==> config.mk <==
export PLATFORM = ihp-sg13g2
export DESIGN_NAME = hs_rx_sync_fifo
export DESIGN_NICKNAME = d
export VERILOG_FILES = /design/src/rtl/hs_rx_sync_fifo.sv
export SDC_FILE = /design/constraint.sdc
export NUM_CORES = 1
export LEC_CHECK = 0
export BUFFER_PORTS_ARGS = -buffer_cell sg13g2_buf_2
export CAP_MARGIN = 30
export CORE_MARGIN = 22
export CORE_UTILIZATION = 25
export CTS_CLUSTER_SIZE = 4
export DETAILED_ROUTE_END_ITERATION = 12
export REMOVE_ABC_BUFFERS = 1
export SYNTH_ARGS = -nofsm -noshare
export SYNTH_HDL_FRONTEND = slang
export SYNTH_SLANG_ARGS = --single-unit
==> constraint.sdc <==
create_clock -name clk1 -period 1.7 [get_ports clk1]
set_clock_uncertainty 0.1 [all_clocks]
set_input_delay 0.255 -clock clk1 [delete_from_list [all_inputs] [get_ports clk1]]
set_output_delay 0.255 -clock clk1 [all_outputs]
set_load 0.01 [all_outputs]
==> src/rtl/hs_rx_sync_fifo.sv <==
// Receive endpoint of a 4-phase req/ack handshake: req synchroniser, capture FSM and FWFT output FIFO.
// Optional parity checking on captured words is enabled by defining HS_RX_PARITY_EN.
module hs_rx_sync_fifo #(
  parameter int unsigned DATA_W      = 8,
  parameter int unsigned SYNC_STAGES = 2,
  parameter int unsigned FIFO_DEPTH  = 4
) (
  input  logic                              clk1,
  input  logic                              rst,
  input  logic                              req,
  input  logic [DATA_W-1:0]                 data_in,
  output logic                              ack,
  output logic [DATA_W-1:0]                 out_data,
  output logic                              out_valid,
  input  logic                              out_ready,
  output logic [$clog2(FIFO_DEPTH):0]       fifo_level,
  output logic                              stall
`ifdef HS_RX_PARITY_EN
  ,
  input  logic                              data_par_in,
  output logic                              par_err,
  output logic [7:0]                        par_err_cnt
`endif
);

  localparam int unsigned PTR_W = $clog2(FIFO_DEPTH);
  localparam int unsigned LVL_W = PTR_W + 1;

  typedef enum logic [1:0] {IDLE, HOLD, ACK_HI} state_t;

  state_t                   state, state_nxt;
  logic [SYNC_STAGES-1:0]   sync_q;
  logic                     req_s;
  logic [DATA_W-1:0]        mem [FIFO_DEPTH];
  logic [PTR_W-1:0]         wr_ptr, rd_ptr, rd_nxt;
  logic [LVL_W-1:0]         level_nxt;
  logic                     full_c, capture_c, par_ok_c, push_c, pop_c;
  logic [DATA_W-1:0]        head_nxt;

  // Request synchroniser; data_in is only ever sampled once req_s is high
  always_ff @(posedge clk1 or posedge rst) begin
    if (rst) sync_q <= '0;
    else     sync_q <= {sync_q[SYNC_STAGES-2:0], req};
  end
  assign req_s = sync_q[SYNC_STAGES-1];

  assign full_c = (fifo_level == LVL_W'(FIFO_DEPTH));
  assign pop_c  = out_valid & out_ready;

  always_ff @(posedge clk1 or posedge rst) begin
    if (rst) state <= IDLE;
    else     state <= state_nxt;
  end

  // Next-state logic; full check uses occupancy before the edge, so a same-cycle pop never frees a slot
  always_comb begin
    state_nxt = state;
    capture_c = 1'b0;
    case (state)
      IDLE: begin
        if (req_s && !full_c) begin
          capture_c = 1'b1;
          state_nxt = ACK_HI;
        end else if (req_s) begin
          state_nxt = HOLD;
        end
      end
      HOLD: begin
        if (!req_s) begin
          state_nxt = IDLE;
        end else if (!full_c) begin
          capture_c = 1'b1;
          state_nxt = ACK_HI;
        end
      end
      ACK_HI: begin
        if (!req_s) state_nxt = IDLE;
      end
      default: state_nxt = IDLE;
    endcase
  end

`ifdef HS_RX_PARITY_EN
  assign par_ok_c = ~^{data_in, data_par_in};

  always_ff @(posedge clk1 or posedge rst) begin
    if (rst) begin
      par_err     <= 1'b0;
      par_err_cnt <= 8'd0;
    end else if (capture_c && !par_ok_c) begin
      par_err <= 1'b1;
      if (par_err_cnt != 8'hFF) par_err_cnt <= par_err_cnt + 8'd1;
    end
  end
`else
  assign par_ok_c = 1'b1;
`endif

  assign push_c    = capture_c & par_ok_c;
  assign level_nxt = fifo_level + LVL_W'(push_c) - LVL_W'(pop_c);
  assign rd_nxt    = rd_ptr + PTR_W'(pop_c);
  // New head bypasses storage when the word being written becomes the head this edge
  assign head_nxt  = (push_c && (wr_ptr == rd_nxt)) ? data_in : mem[rd_nxt];

  always_ff @(posedge clk1) begin
    if (push_c) mem[wr_ptr] <= data_in;
  end

  always_ff @(posedge clk1 or posedge rst) begin
    if (rst) begin
      wr_ptr     <= '0;
      rd_ptr     <= '0;
      fifo_level <= '0;
      out_valid  <= 1'b0;
      out_data   <= '0;
      ack        <= 1'b0;
      stall      <= 1'b0;
    end else begin
      wr_ptr     <= wr_ptr + PTR_W'(push_c);
      rd_ptr     <= rd_nxt;
      fifo_level <= level_nxt;
      out_valid  <= (level_nxt != '0);
      if (level_nxt != '0) out_data <= head_nxt;
      ack        <= (state_nxt == ACK_HI);
      stall      <= (state_nxt == HOLD);
    end
  end

endmodule
==> ihp-sg13g2_excerpts/config.mk <==
# Some lines of ihp-sg13g2/config.mk
# A value set with ?= is a default, which the design's own settings replace.
export DONT_USE_CELLS += \
sg13g2_lgcp_1 \
sg13g2_sighold \
sg13g2_slgcp_1 \
sg13g2_dfrbp_2
export IO_PLACER_V ?= Metal2
export IO_PLACER_H ?= Metal3
export MIN_ROUTING_LAYER    ?= Metal2
export MAX_ROUTING_LAYER    ?= Metal5
==> ihp-sg13g2_excerpts/tech.lef <==
# Some lines of ihp-sg13g2/lef/sg13g2_tech.lef
LAYER Metal2
  TYPE ROUTING ;
  DIRECTION VERTICAL ;
  PITCH 0.48 ;
  WIDTH 0.20 ;
END Metal2
LAYER Metal3
  TYPE ROUTING ;
  DIRECTION HORIZONTAL ;
  PITCH 0.42 ;
  WIDTH 0.20 ;
END Metal3
LAYER Metal4
  TYPE ROUTING ;
  DIRECTION VERTICAL ;
  PITCH 0.48 ;
  WIDTH 0.20 ;
END Metal4
LAYER Metal5
  TYPE ROUTING ;
  DIRECTION HORIZONTAL ;
  PITCH 0.42 ;
  WIDTH 0.20 ;
END Metal5
# Some lines of ihp-sg13g2/lef/sg13g2_stdcell.lef
SITE CoreSite
  CLASS CORE ;
  SIZE 0.48 BY 3.78 ;
END CoreSite
==> ihp-sg13g2_excerpts/setRC.tcl <==
# Some lines of ihp-sg13g2/setRC.tcl
# kohm/um and pF/um, for estimates until the routed wires are extracted.
set_layer_rc -layer Metal2 -resistance 2.53519E-03 -capacitance 1.69121E-04
set_layer_rc -layer Metal3 -resistance 1.54329E-03 -capacitance 1.82832E-04
set_layer_rc -layer Metal4 -resistance 6.31424E-04 -capacitance 1.66454E-04
set_layer_rc -layer Metal5 -resistance 6.84051E-04 -capacitance 8.57431E-05
set_wire_rc -signal -resistance 2.07259E-03 -capacitance 1.73072E-04
set_wire_rc -clock -resistance 2.48603E-03 -capacitance 1.44812E-04
==> ihp-sg13g2_excerpts/cells.lib <==
/* Excerpt of the cell library that the flow read, with its values unchanged. Cells: for some kinds
   of gate, the type with the most total area after synthesis (run 1). It also covers part of the
   worst setup path after layout (run 1). Some of that path's arcs have their delay table, with only
   the index points near the path's slews and loads. Where several tables fit an arc's edges, the
   slowest sets its delay; tables that set no delay on this path are left out. Other cells,
   attributes and tables are omitted. */
/* ihp-sg13g2/lib/sg13g2_stdcell_typ_1p20V_25C.lib */
library (sg13g2_stdcell_typ_1p20V_25C) {
  delay_model : table_lookup;
  capacitive_load_unit (1,pf);
  leakage_power_unit : "1pW";
  time_unit : "1ns";
  voltage_unit : "1V";
  nom_temperature : 25;
  nom_voltage : 1.2;
  operating_conditions (sg13g2_stdcell_typ_1p20V_25C) {
    process : 1;
    temperature : 25;
    voltage : 1.2;
  }
  lu_table_template (TIMING_DELAY_7x7ds1) {
    variable_1 : input_net_transition;
    variable_2 : total_output_net_capacitance;
  }
  cell (sg13g2_dfrbpq_1) {
    area : 48.9888;
    cell_leakage_power : 510.516;
    pin (Q) {
      direction : "output";
      function : "IQ";
      max_capacitance : 0.3;
      timing () {
        related_pin : "CLK";
        timing_sense : non_unate;
        timing_type : rising_edge;
        cell_rise (TIMING_DELAY_7x7ds1) {
          index_1 ("0.0186, 0.0966, 0.174");
          index_2 ("0.0234, 0.039, 0.0648");
          values ( \
            "0.221556, 0.264872, 0.336742", \
            "0.259702, 0.303134, 0.374646", \
            "0.28525, 0.328671, 0.400172" \
          );
        }
      }
    }
    pin (CLK) {
      direction : "input";
      capacitance : 0.00276968;
      rise_capacitance : 0.00296935;
      fall_capacitance : 0.00253673;
    }
    pin (D) {
      direction : "input";
      capacitance : 0.00141962;
      rise_capacitance : 0.00140953;
      fall_capacitance : 0.00142972;
    }
    pin (RESET_B) {
      direction : "input";
      capacitance : 0.00508666;
      rise_capacitance : 0.00509659;
      fall_capacitance : 0.00507838;
    }
    ff (IQ,IQN) {
      clear : "RESET_B'";
      clocked_on : "CLK";
      next_state : "D";
    }
  }
  cell (sg13g2_mux2_1) {
    area : 18.144;
    cell_leakage_power : 246.339;
    pin (X) {
      direction : "output";
      function : "(!S*A0)+(S*A1)";
      max_capacitance : 0.3;
      timing () {
        related_pin : "S";
        timing_sense : negative_unate;
        timing_type : combinational;
        when : "(A0 * !A1)";
        cell_fall (TIMING_DELAY_7x7ds1) {
          index_1 ("0.0966, 0.174, 0.3294");
          index_2 ("0.001, 0.0234");
          values ( \
            "0.171992, 0.237997", \
            "0.193266, 0.259153", \
            "0.223782, 0.289763" \
          );
        }
      }
    }
    pin (A0) {
      direction : "input";
      capacitance : 0.00278055;
      rise_capacitance : 0.00282301;
      fall_capacitance : 0.00273808;
    }
    pin (A1) {
      direction : "input";
      capacitance : 0.00288461;
      rise_capacitance : 0.0029269;
      fall_capacitance : 0.00284232;
    }
    pin (S) {
      direction : "input";
      capacitance : 0.00505031;
      rise_capacitance : 0.00509659;
      fall_capacitance : 0.00500403;
    }
  }
  cell (sg13g2_nand2b_1) {
    area : 9.072;
    cell_leakage_power : 128.618;
    pin (Y) {
      direction : "output";
      function : "!(!A_N*B)";
      max_capacitance : 0.3;
      timing () {
        related_pin : "A_N";
        timing_sense : positive_unate;
        timing_type : combinational;
        cell_rise (TIMING_DELAY_7x7ds1) {
          index_1 ("0.0966, 0.174");
          index_2 ("0.001, 0.0234");
          values ( \
            "0.0854411, 0.151485", \
            "0.106475, 0.173123" \
          );
        }
      }
    }
    pin (A_N) {
      direction : "input";
      capacitance : 0.00224218;
      rise_capacitance : 0.0022721;
      fall_capacitance : 0.00221226;
    }
    pin (B) {
      direction : "input";
      capacitance : 0.00302537;
      rise_capacitance : 0.00314371;
      fall_capacitance : 0.00290704;
    }
  }
  cell (sg13g2_nor2_2) {
    area : 10.8864;
    pin (Y) {
      direction : "output";
      function : "!(A+B)";
      max_capacitance : 0.3;
      timing () {
        related_pin : "B";
        timing_sense : negative_unate;
        timing_type : combinational;
        cell_rise (TIMING_DELAY_7x7ds1) {
          index_1 ("0.0186, 0.0966");
          index_2 ("0.039, 0.0648, 0.108");
          values ( \
            "0.144975, 0.219761, 0.344584", \
            "0.179925, 0.255235, 0.380412" \
          );
        }
      }
    }
    pin (A) {
      direction : "input";
      capacitance : 0.00580332;
      rise_capacitance : 0.0057576;
      fall_capacitance : 0.00584904;
    }
    pin (B) {
      direction : "input";
      capacitance : 0.00560432;
      rise_capacitance : 0.00575112;
      fall_capacitance : 0.00545751;
    }
  }
  cell (sg13g2_o21ai_1) {
    area : 9.072;
    pin (Y) {
      direction : "output";
      function : "!((A1+A2)*B1)";
      max_capacitance : 0.3;
      timing () {
        related_pin : "A2";
        timing_sense : negative_unate;
        timing_type : combinational;
        cell_fall (TIMING_DELAY_7x7ds1) {
          index_1 ("0.0186, 0.0966, 0.174");
          index_2 ("0.001, 0.0234");
          values ( \
            "0.0393224, 0.133673", \
            "0.0625656, 0.168741", \
            "0.0752713, 0.197652" \
          );
        }
      }
    }
    pin (A1) {
      direction : "input";
      capacitance : 0.00337155;
      rise_capacitance : 0.00346418;
      fall_capacitance : 0.00327892;
    }
    pin (A2) {
      direction : "input";
      capacitance : 0.0033406;
      rise_capacitance : 0.00352754;
      fall_capacitance : 0.00315366;
    }
    pin (B1) {
      direction : "input";
      capacitance : 0.00320963;
      rise_capacitance : 0.00329962;
      fall_capacitance : 0.00311964;
    }
  }
  cell (sg13g2_or2_1) {
    area : 9.072;
    cell_leakage_power : 114.895;
    pin (X) {
      direction : "output";
      function : "(A+B)";
      max_capacitance : 0.3;
      timing () {
        related_pin : "B";
        timing_sense : positive_unate;
        timing_type : combinational;
        cell_fall (TIMING_DELAY_7x7ds1) {
          index_1 ("0.0966, 0.174, 0.3294");
          index_2 ("0.001, 0.0234");
          values ( \
            "0.117977, 0.183621", \
            "0.140645, 0.207804", \
            "0.173712, 0.24389" \
          );
        }
      }
    }
    pin (A) {
      direction : "input";
      capacitance : 0.00246875;
      rise_capacitance : 0.0024593;
      fall_capacitance : 0.00247819;
    }
    pin (B) {
      direction : "input";
      capacitance : 0.00229712;
      rise_capacitance : 0.00234896;
      fall_capacitance : 0.00224527;
    }
  }
}
== After elaboration in Yosys (flattened, before gate mapping) ==
Memories as Yosys holds them, arrays and structs flattened. A register that Yosys moved wholly into a read port is not among the register bits.
Cells that the tools add are included.
Word-level totals
  word-level logic and storage cells: 35
  output and inout bits: 14
  register bits: 14
  input bits: 12
  memories: 1
  bits in writable memories: 32
Operators by class
  reductions and logical operators: 4
  bitwise operators: 1
  multiplexer cells: 12
  add/subtract/negate cells: 4
  eq/ne operators: 5
Memory list
  mem: words 4, bits a word 8, read ports 1, clocked after Yosys merged registers in 1, wr ports 1, RTL line 34  | logic [DATA_W-1:0] mem [FIFO_DEPTH];
Operators by type and width (number)
  2-bit two-way mux: 5
  2-bit case mux with 3 select lines: 1
  1-bit two-way mux: 5
  2-bit by 1-bit adder with 2-bit output: 2
  2-bit by 1-bit equality test with 1-bit output (second input constant): 2
  2-bit equality test (second input constant): 2
  3-bit by 1-bit adder with 3-bit output: 1
  3-bit equality test (second input constant): 1
  3-bit nonzero test: 1
  3-bit by 1-bit subtractor with 3-bit output: 1
  2-bit logical NOT: 1
  1-bit case mux with 2 select lines: 1
  1-bit bitwise AND: 1
  1-bit logical AND: 1
  1-bit logical NOT: 1

== Logic depth before layout (Yosys ltp) ==
Gate-level depths: netlist (run 1).
  word-level depth: 8
  mapped depth: 7
  gate-level depth less buffers: 5

== Worst setup path before layout (run 1) ==
OpenSTA, ideal clock, no wires.
  path kind: input port to flip-flop
  start point: in out_ready
  end point: reg out_data[0], read port of mem
  arrival: 1.021 ns
  buffers on the path: 1
  setup time: 0.121 ns
  setup slack: 0.458 ns
  stages: 6
  data required time: 1.479 ns
  cell sequence: nand2_2 mux2_1 a221oi_1 buf_4 mux2_1 a21oi_2
On the way
  word-level cells in the longest chain between the ends: 3
  elaborated cells between the ends (all ways): 4
RTL lines
  start: declaration: RTL line 15  | input logic out_ready,
  1-bit bitwise AND (*): RTL line 48  | assign pop_c = out_valid & out_ready;
  3-bit by 1-bit subtractor with 3-bit output: RTL line 100  | assign level_nxt = fifo_level + LVL_W'(push_c) - LVL_W'(pop_c);
  3-bit nonzero test: RTL line 123  | if (level_nxt != '0) out_data <= head_nxt;
  end: declaration: RTL line 13  | output logic [DATA_W-1:0] out_data,
Every way passes the cells marked *; elsewhere a longest branch is shown, timed or not.

== Worst setup path in the final report (run 1) ==
  start point: reg fifo_level[1]
  end point: mem mem[1][6]
On the way
  word-level cells in the longest chain between the ends: 7
  elaborated cells between the ends (all ways): 9
RTL lines
  start: declaration: RTL line 16  | output logic [$clog2(FIFO_DEPTH):0] fifo_level,
  start signal: assignment: RTL line 121  | fifo_level <= level_nxt;
  3-bit equality test (*): RTL line 47  | assign full_c = (fifo_level == LVL_W'(FIFO_DEPTH));
  1-bit logical NOT
  1-bit logical AND: RTL line 61  | if (req_s && !full_c) begin
  1-bit two-way mux: RTL line 61
  1-bit case mux with 2 select lines (*): RTL line 59  | case (state)
  1-bit two-way mux (*): RTL line 106  | if (push_c) mem[wr_ptr] <= data_in;
  1-bit two-way mux (implied by the code) (*): RTL line 106
  end: declaration: RTL line 34
Marked as above.

== The excerpt's cells in the synthesized netlist (run 1) ==
Instances and area
  dfrbpq_1: number 52, area 2547.4 sq um
  mux2_1: number 49, area 889.1 sq um
  nand2b_1: number 20, area 181.4 sq um
  or2_1: number 18, area 163.3 sq um
  o21ai_1: number 10, area 90.7 sq um
  nor2_2: number 1, area 10.9 sq um
  other types (22): number 84, area 1123.1 sq um
  all cells: number 234, area 5005.9 sq um

== Worst setup path after layout (run 1), arc by arc ==
Loads are pin plus wire capacitance. Wire resistance can move a delay away from a plain table lookup.
Launch
  path kind: flip-flop to flip-flop
  launch clock arrival: 0.1759 ns
Arc by arc
  dfrbpq_1: timing arc CLK to Q, edge in and out rise to rise, wire delay to the input 0.0000 ns, slew at the input 0.0318 ns, fanout 7, load capacitance 0.0286 pF, cell delay 0.2424 ns
  nand2b_1: timing arc A_N to Y, edge in and out rise to rise, wire delay to the input 0.0003 ns, slew at the input 0.1219 ns, fanout 3, load capacitance 0.0118 pF, cell delay 0.1243 ns
  o21ai_1: timing arc A2 to Y, edge in and out rise to fall, wire delay to the input 0.0001 ns, slew at the input 0.0698 ns, fanout 4, load capacitance 0.0199 pF, cell delay 0.1404 ns
  or2_1: timing arc B to X, edge in and out fall to fall, wire delay to the input 0.0003 ns, slew at the input 0.1395 ns, fanout 2, load capacitance 0.0136 pF, cell delay 0.1679 ns
  nor2_2: timing arc B to Y, edge in and out fall to rise, wire delay to the input 0.0002 ns, slew at the input 0.0601 ns, fanout 8, load capacitance 0.0738 pF, cell delay 0.2631 ns
  mux2_1: timing arc S to X, edge in and out rise to fall, wire delay to the input 0.0020 ns, slew at the input 0.3146 ns, fanout 1, load capacitance 0.0036 pF, cell delay 0.2287 ns
End of the path
  arrival: 1.3455 ns
  data required time: 1.6581 ns
  setup slack: 0.3126 ns

==> results.cfg, run 1 <==
[logic_synthesis]
synth_common_cells = dfrbpq_1 (52), mux2_1 (49), nand2b_1 (20)
syn_inst = 234
synth_mux_area_frac = 0.2385
yosysWarnings = 1
synth_compound_area_frac = 0.05256
syn_area_per_cell_um2 = 21.39
synth_area_um2 = 5006
synth_most_common_cell = dfrbpq_1
ys.flop_type = dfrbpq_1
synth_xor_area_frac = 0.02610
yosys-top-cells-area = dfrbpq_1 (51%), mux2_1 (18%), mux4_1 (6.1%)
synth_top_area_frac = 0.5089
synthSimpleGateAreaFrac = 0.1211
synth_area_leader_cell = dfrbpq_1
yosysSeqAreaShare = 0.5089
synth_seq_cells = 52
ys_types = 28
synth_comb_area_leader = multiplexers

[setup_path]
cp.buffers_inverters = 0
r2r_setup_slack_ns = 0.31
crit_required_ns = 1.66
slowest_stage = nor2_2
cp_top_family = simple AND/OR/NAND/NOR gates
crit_chain = nand2b_1 > o21ai_1 > or2_1 > nor2_2 > mux2_1
r2r-end = mem[1][6]
critPathLaunchType = register
end_kind = register
worst-r2r-cell-count = 5
critical_path_class = register to register
cp_slowest_stage_delay_ns = 0.26
critical_path.max_fanout = 8
reg2reg_from = fifo_level[1]
worstPathArrival_ns = 1.35

[global_routing]
grt_pass1_vias = 1955
grt_overflow = 0
grt_max_degree = 9
antenna_found_initial = 0
grt_pass1_wl_um = 12860
grt.total_usage = 0.03446

[routing]
vias = 1753
routedWlPerCell_um = 26.85
ant_nets = 0
vias_per_cell = 5.673
drc = 0
drt_iter0_drc = 45
drt-total-wl_um = 8297
drt_first_pass_iters = 4

[placement]
io_buffers = 25
place.gp.congestion = 0.4730
placed_area_um2 = 5449
dp_hpwl_um = 6188

[power]
p_int_mw = 4.099
swShare = 0.2528
p_clk_frac = 0.128
vdd_drop_max_mv = 7.988
power_density_nw_per_um2 = 965.6
pwr-share-seq = 0.504
switchingPower_mw = 1.387
p_comb_frac = 0.368
p_total_mw = 5.487
p_leak_nw = 905.7

[floorplanning]
start_util = 0.2536
core-area_um2 = 19740
tap_cells = 0
die-width_um = 185.5
die_h_um = 185.5
rows = 37
die_area_um2 = 34410
io_pins = 26

[status]
outcome = finished clean

[layout]
final_util = 0.2879
fin_nets = 319
antennaDiodeCount = 0
layout-area-overhead-vs-synth_pct = 13.52
design_area_um2 = 5683
drive_gt1_frac = 0.1618

[sta]
finalSetupViolCount = 0
worst_pin_slew_ns = 0.3970
relSlewSlack = 0.8417
holdWs_ns = 0.06651
drv_fanout = 0
hold_viol_final = 0
rsz0062_at_grt = false
fin_crit_ns = 1.387
fin_crit_sh = 0.8161
slew_violations = 0
clock.fmax_mhz = 720.8

[clock_network]
cts_hold_buf = 0
cts_resized = 0
numClockSinks = 52
cts_tree = done
cts_buffer_depth = 2
clock_latency_ns = 0.18
cts-htree-levels = 3
postCtsSetupRepairBufs = 0
cts_buffers = 9
root_buffer = buf_8
clk_pin_slew_ns = 0.03

[hold_path]
hp-class = input port to register
hold_depth = 1
hp-start = req
hold_end = sync_q[0]

[run]
drv_cap = 0
[flip-flops by register name (all words and copies together), names as in the netlist]
signal	cells
out_valid	1
mem	32
state	1
out_data	8
rd_ptr	2
ack	1
sync_q	2
fifo_level	3
wr_ptr	2
[how the worst max path moves through the flow]
stage / startpoint / end / slack [ns] / cells past startpoint
2_1_floorplan: rd_ptr[1] / out_data[0] / -0.15 / 5
3_3_place_gp: out_ready / out_data[5] / 0.27 / 7
3_5_place_dp: out_ready / out_data[7] / 0.21 / 7
4_1_cts: fifo_level[1] / mem[1][1] / 0.28 / 5
5_1_grt: fifo_level[1] / mem[1][7] / 0.18 / 5
6_report: fifo_level[1] / mem[1][6] / 0.31 / 5
[power by group through the flow]
stage	combinational (mW)	clock [mW]	sequential, mW
2_1_floorplan	1.43	0	2.82
3_3_place_gp	2.00	0	2.78
3_5_place_dp	2.04	0	2.79
4_1_cts	2.05	0.723	2.77
5_1_grt	2.21	0.759	2.81
6_report	2.02	0.701	2.76
[metrics by stage]
| stage | std cells | setup slack [ns] | TNS (ns) |
|---|---|---|---|
| global placement | 296 | 0.2661 | 0 |
| global route | 309 | 0.1829 | 0 |
| floorplan | 250 | -0.1464 | -1.272 |
| finish | 309 | 0.3126 | 0 |
| detailed placement | 296 | 0.2107 | 0 |
| CTS | 309 | 0.2788 | 0 |
[cell type report]
| class | count | area, µm² |
|---|---|---|
| Multi-Input combinational cell | 155 | 2194 |
| Clock buffer | 9 | 212.3 |
| Tie cell | 32 | 232.2 |
| Inverter | 11 | 59.88 |
| Timing Repair Buffer | 46 | 415.5 |
| Fill cell | 1319 | 14050 |
| Clock inverter | 4 | 21.77 |
| Sequential cell | 52 | 2547 |
[kinds of logic (layout without fill, tap and decap cells)]
logic type	after synthesis	count (layout)
AND/OR/NAND/NOR	66	66
multiplexers	57	57
XOR/XNOR	9	9
other	1	32
AO/OA/AOI/OAI	23	23
buffers and inverters	26	70
flip-flops	52	52
[routing by layer]
layer / global-route usage / wire length [µm]
Metal5: 0 / 0
Metal4: 0 / 116
Metal3: 0.05731 / 3814
Metal2: 0.08344 / 4366
[placed cells by master (no fill, tap or decap), drive strengths merged]
| cell type | instances |
|---|---|
| dfrbpq | 52 |
| nand2 | 3 |
| o21ai | 10 |
| xor2 | 4 |
| mux4 | 8 |
| and4 | 2 |
| nand2b | 20 |
| nor2b | 1 |
| nor4 | 1 |
| nand3 | 2 |
| mux2 | 49 |
| inv | 15 |
| nor3 | 3 |
| tiehi | 32 |
| a221oi | 2 |
| or2 | 18 |
| nor2 | 14 |
| and3 | 2 |
| buf | 55 |
| a21oi | 11 |
| xnor2 | 5 |
(Power assumes the default switching activity.)
==> run 2: changes to the inputs <==
Settings changed: ABC_AREA set to 1.
Clock period 1.7 ns to 1.32 ns, I/O delays scaled along.
==> run 2 against run 1 <==
Synthesized cell count is 19% higher. Sequential power is 26% higher. Final area is 1.3% lower. Register-to-register slack worse by 0.40 ns. The run now ends with setup timing unresolved. Via count is 15% higher. Wire length is 4.8% lower. Flip-flop and latch count stayed put. Sequential share of layout area is 0.71 points higher. Critical endpoint is now out_data[3]. Clock-buffer cell count stayed put.
==> results.cfg, run 2 <==
[power]
power_density_nw_per_um2 = 1226
p_total_mw = 6.881
p_leak_nw = 784.8
vdd_drop_max_mv = 13.55

[layout]
top_regs = mem x32, out_data x8, fifo_level x3
antennaDiodeCount = 0
final_common_cell = o21ai_1
top_register = mem
design_area_um2 = 5610
drive_gt1_frac = 0.2487
final_cell_mix = o21ai_1 (57), nand2_1 (49), dfrbpq_1 (48)
instances_no_fill = 386
fin_nets = 396
largest_reg_flops = 32
layout-area-overhead-vs-synth_pct = 23.98
final_util = 0.3155

[floorplanning]
die_h_um = 178.5
tap_cells = 0
start_util = 0.2545
io_pins = 26
core-area_um2 = 17780
die-width_um = 178.5
rows = 35
die_area_um2 = 31870

[logic_synthesis]
syn_area_per_cell_um2 = 16.28
ys.flop_type = dfrbpq_1
yosysWarnings = 1
yosys-top-cells-area = dfrbpq_1 (56%), o21ai_1 (11%), nand2_1 (8.7%)
synth_seq_cells = 52
synth_most_common_cell = o21ai_1
synth_common_cells = o21ai_1 (57), nand2_1 (54), dfrbpq_1 (52)
synth_area_um2 = 4525
synth_top_area_frac = 0.5630
ys_types = 21
yosysSeqAreaShare = 0.5630
syn_inst = 278
synth_area_leader_cell = dfrbpq_1

[hold_path]
hp-class = register to register
hp-start = sync_q[0]
hold_depth = 0
hold_end = sync_q[1]

[placement]
placed_area_um2 = 5293
place.gp.congestion = 0.4837
dp_hpwl_um = 6012
dp_cells = 363
pre_cts_slack_ns = -0.1903
io_buffers = 25

[sta]
fin_crit_sh = 1.068
hold_viol_final = 0
rsz0062_at_grt = true
worst_pin_slew_ns = 0.2206
setup_ws_ns = -0.08950
fin_crit_ns = 1.409
clock.fmax_mhz = 709.5
drv_fanout = 0
finalSetupViolCount = 8
slew_violations = 0
relSlewSlack = 0.9120

[clock_network]
cts_buffers = 9
clock_latency_ns = 0.24
cts-htree-levels = 3
cts_buffer_depth = 2
clk_pin_slew_ns = 0.05
cts_tree = done
root_buffer = buf_4
numClockSinks = 52

[routing]
vias_per_cell = 5.236
drc = 0
vias = 2021
routedWlPerCell_um = 20.47
drt_iter0_drc = 74
drt_first_pass_iters = 4
drt-total-wl_um = 7901
ant_nets = 0

[setup_path]
critical_path.max_fanout = 8
r2r-end = out_data[3]
reg2reg_from = fifo_level[0]
worst-r2r-cell-count = 11
critical_path_class = register to register
crit_required_ns = 1.35
critPathLaunchType = register
worstPathArrival_ns = 1.44
end_kind = register
r2r_setup_slack_ns = -0.09

[status]
violations = setup timing
outcome = finished with violations

[global_routing]
grt_pass1_vias = 2051
antenna_found_initial = 0
grt_pass1_wl_um = 12250
grt_overflow = 0
grt_max_degree = 9
grt.total_usage = 0.03435

[run]
drv_cap = 0
## run 2: changes by cell type after synthesis, sizes merged, moves of 7 or more
cell / before / now
a21oi: 11 / 2
inv: 11 / 18
mux2: 49 / 0
mux4: 8 / 0
nand2: 3 / 75
nand3: 2 / 20
o21ai: 10 / 57
or2: 18 / 0
## run 2: report_power, final
| part | total (mW) | switching (mW) | internal [mW] |
|---|---|---|---|
| Combinational | 2.78 | 1.47 | 1.31 |
| Clock | 0.609 | 0.347 | 0.261 |
| Sequential | 3.49 | 0.277 | 3.21 |
| Total | 6.88 | 2.10 | 4.78 |
## run 2: per-layer routing
layer | wire length, µm | GRT usage
Metal2 | 4054 | 0.07947
Metal3 | 3754 | 0.06002
Metal4 | 92 | 0
Metal5 | 0 | 0
## run 2: final cells by class
cell class | instances | area, µm²
Tie cell | 32 | 232.2
Inverter | 18 | 121.6
Timing Repair Buffer | 73 | 747.5
Sequential cell | 52 | 2555
Clock buffer | 9 | 130.6
Multi-Input combinational cell | 198 | 1802
Fill cell | 1201 | 12170
Clock inverter | 4 | 21.77
## run 2: through the flow
stage	hold WS, ns	TNS, ns
6_report	0.09715	-0.6853
5_1_grt	0.1066	-1.704
4_1_cts	0.09775	-0.5520
3_5_place_dp	0.08422	-1.205
3_3_place_gp	0.08485	-1.015
2_1_floorplan	0.08358	-2.738
## run 2: logic make-up after synthesis
family,Yosys count,synth area share
AO/OA/AOI/OAI,59,0.1195
XOR/XNOR,9,0.02887
buffers and inverters,27,0.04370
flip-flops,52,0.5630
other,1,0.001604
AND/OR/NAND/NOR,130,0.2434
## run 2: how the worst max path moves through the flow
| stage | start | to | slack [ns] | cells past startpoint |
|---|---|---|---|---|
| floorplan | fifo_level[0] | out_valid | -0.31 | 9 |
| global route | fifo_level[0] | out_data[7] | -0.20 | 11 |
| CTS | fifo_level[0] | out_data[1] | -0.07 | 12 |
| finish | fifo_level[0] | out_data[3] | -0.09 | 11 |
| detailed placement | out_ready | out_data[1] | -0.19 | 13 |
| global placement | out_ready | out_data[1] | -0.16 | 13 |
## run 2: critical path, cell delays in order (launching register included)
cell and delay [ns]:
dfrbpq_2 0.23, inv_8 0.03, nand3_1 0.07, buf_1 0.10
nand3_1 0.13, a21oi_2 0.13, xnor2_1 0.11, nor2_2 0.07
nand3_1 0.12, buf_8 0.13, nand2_2 0.04, nand2_2 0.03
## run 2: repair_timing
item,in CTS,in global routing
pin swaps,8,12
cloned,0,0
gates resized for setup,9,16
hold endpoints to repair,1,0
hold buffers,1,0
setup endpoints to repair,14,37
setup buffers,8,2
==> run 3: changes to the inputs <==
Settings changed: SETUP_SLACK_MARGIN set to 0.15.
==> run 3 against run 2 <==
The run still ends with setup timing unresolved. Clock-buffer cell count unchanged. Sequential power about the same. Via count up 3.0%. Wire length rose by 3.2%. Flip-flop and latch count unchanged. Register-to-register slack got worse by 0.03 ns. Global-route usage grew 0.060 points. Final cell count increased by 3.4%. First-iteration DRC count up 15%. Power up 3.2%. Non-clock buffer count up 13.
==> results.cfg, run 3 (synthesis results as in run 2) <==
[sta]
worst_pin_slew_ns = 0.2225
rsz0062_at_grt = true
clock.fmax_mhz = 694.3
fin_crit_sh = 1.091
setup_ws_ns = -0.1203
hold_viol_final = 0
slew_violations = 0
fin_crit_ns = 1.440
relSlewSlack = 0.9112
holdWs_ns = 0.09697
finalSetupViolCount = 8
drv_fanout = 0

[layout]
final_cell_mix = o21ai_1 (57), dfrbpq_1 (48), nand2_1 (45)
fin_nets = 409
largest_reg_flops = 32
layout-area-overhead-vs-synth_pct = 29.51
final_common_cell = o21ai_1
antennaDiodeCount = 0
instances_no_fill = 399
drive_gt1_frac = 0.2657
top_regs = mem x32, out_data x8, fifo_level x3
top_register = mem

[routing]
drt-metal2-wl_um = 4284
vias_per_cell = 5.218
drt-total-wl_um = 8157
topRoutingLayerUsed = Metal4
drt_iter0_drc = 85
route.metal3.wl_um = 3806
drc = 0
drt_first_pass_iters = 4
vias = 2082
routedWlPerCell_um = 20.44
route.metal4.wl_um = 66
ant_nets = 0

[clock_network]
cts_tree = done
clk_pin_slew_ns = 0.05
clock_latency_ns = 0.24
cts_buffer_depth = 2
numClockSinks = 52
cts_buffers = 9
root_buffer = buf_4
cts-htree-levels = 3

[global_routing]
antenna_found_initial = 0
grt_max_degree = 9
grt_pass1_wl_um = 12480
grt_overflow = 0
grt_pass1_vias = 2066
grt.total_usage = 0.03495

[placement]
dp_cells = 363
dp_hpwl_um = 6012
io_buffers = 25
place.gp.congestion = 0.4837
pre_cts_slack_ns = -0.1903

[run]
drv_cap = 0

[floorplanning]
start_util = 0.2545
die_h_um = 178.5
rows = 35
tap_cells = 0
io_pins = 26
die_area_um2 = 31870
core-area_um2 = 17780
die-width_um = 178.5

[hold_path]
hp-class = register to register

[setup_path]
crit_chain = inv_8 > nand3_1 > buf_1 > nand3_1 > a21oi_2 > xnor2_1 > nor2_2 > buf_2 > buf_8 > nand3_1 > nand2_2
cp.buffers_inverters = 4
critical_path.max_fanout = 8
crit_top_cell = nand3_1
slowest_stage = dfrbpq_2
end_kind = register
critical_path_class = register to register
cp_top_family = simple AND/OR/NAND/NOR gates
cp_slowest_stage_delay_ns = 0.23
crit_required_ns = 1.34
worstPathArrival_ns = 1.46
critPathLaunchType = register

[power]
power_density_nw_per_um2 = 1211
vdd_drop_max_mv = 16.09
p_leak_nw = 774.6
p_total_mw = 7.098

[status]
outcome = finished with violations
violations = setup timing
[run 3: report_power, final]
| part | switching, mW | internal (mW) |
|---|---|---|
| registers | 0.281 | 3.21 |
| clock network | 0.346 | 0.261 |
| logic | 1.55 | 1.45 |
[run 3: path summary, 6_finish.rpt]
check | from | endpoint | cells after the start | slack, ns
max | fifo_level[0] | out_data[6] | 11 | -0.12
min | sync_q[0] | sync_q[1] | 0 | 0.1
max reg2reg | fifo_level[0] | out_data[6] | 11 | -0.12
min reg2reg | sync_q[0] | sync_q[1] | 0 | 0.1
max in group asynchronous | rst | out_data[7] | 3 | 0.65
min in group asynchronous | rst | fifo_level[1] | 2 | 0.17
[run 3: what timing repair did]
action,CTS,global route
hold endpoints to repair,1,0
endpoints found under the setup margin,41,43
setup buffers,11,11
pin swaps,8,14
hold buffers,1,0
gates resized for setup,29,20
[run 3: per-stage QoR]
step,util,cell area [µm²],TNS [ns]
floorplan,-,4674,-2.738
global placement,0.2977,5293,-1.015
detailed placement,0.2977,5293,-1.205
CTS,0.3199,5688,-0.5520
global route,0.3296,5861,-3.139
finish,0.3296,5861,-0.9315
[run 3: routing by layer]
layer,vias up,global-route usage
Metal1,1154,-
Metal2,906,0.08237
Metal4,0,0
Metal3,22,0.05991
Metal5,-,0
[run 3: layout make-up]
| cell class | count | area [µm²] |
|---|---|---|
| Clock inverter | 4 | 21.77 |
| Tie cell | 32 | 232.2 |
| Sequential cell | 52 | 2555 |
| Inverter | 18 | 123.4 |
| Fill cell | 1187 | 11920 |
| Clock buffer | 9 | 130.6 |
| Timing Repair Buffer | 86 | 965.3 |
| Multi-Input combinational cell | 198 | 1833 |
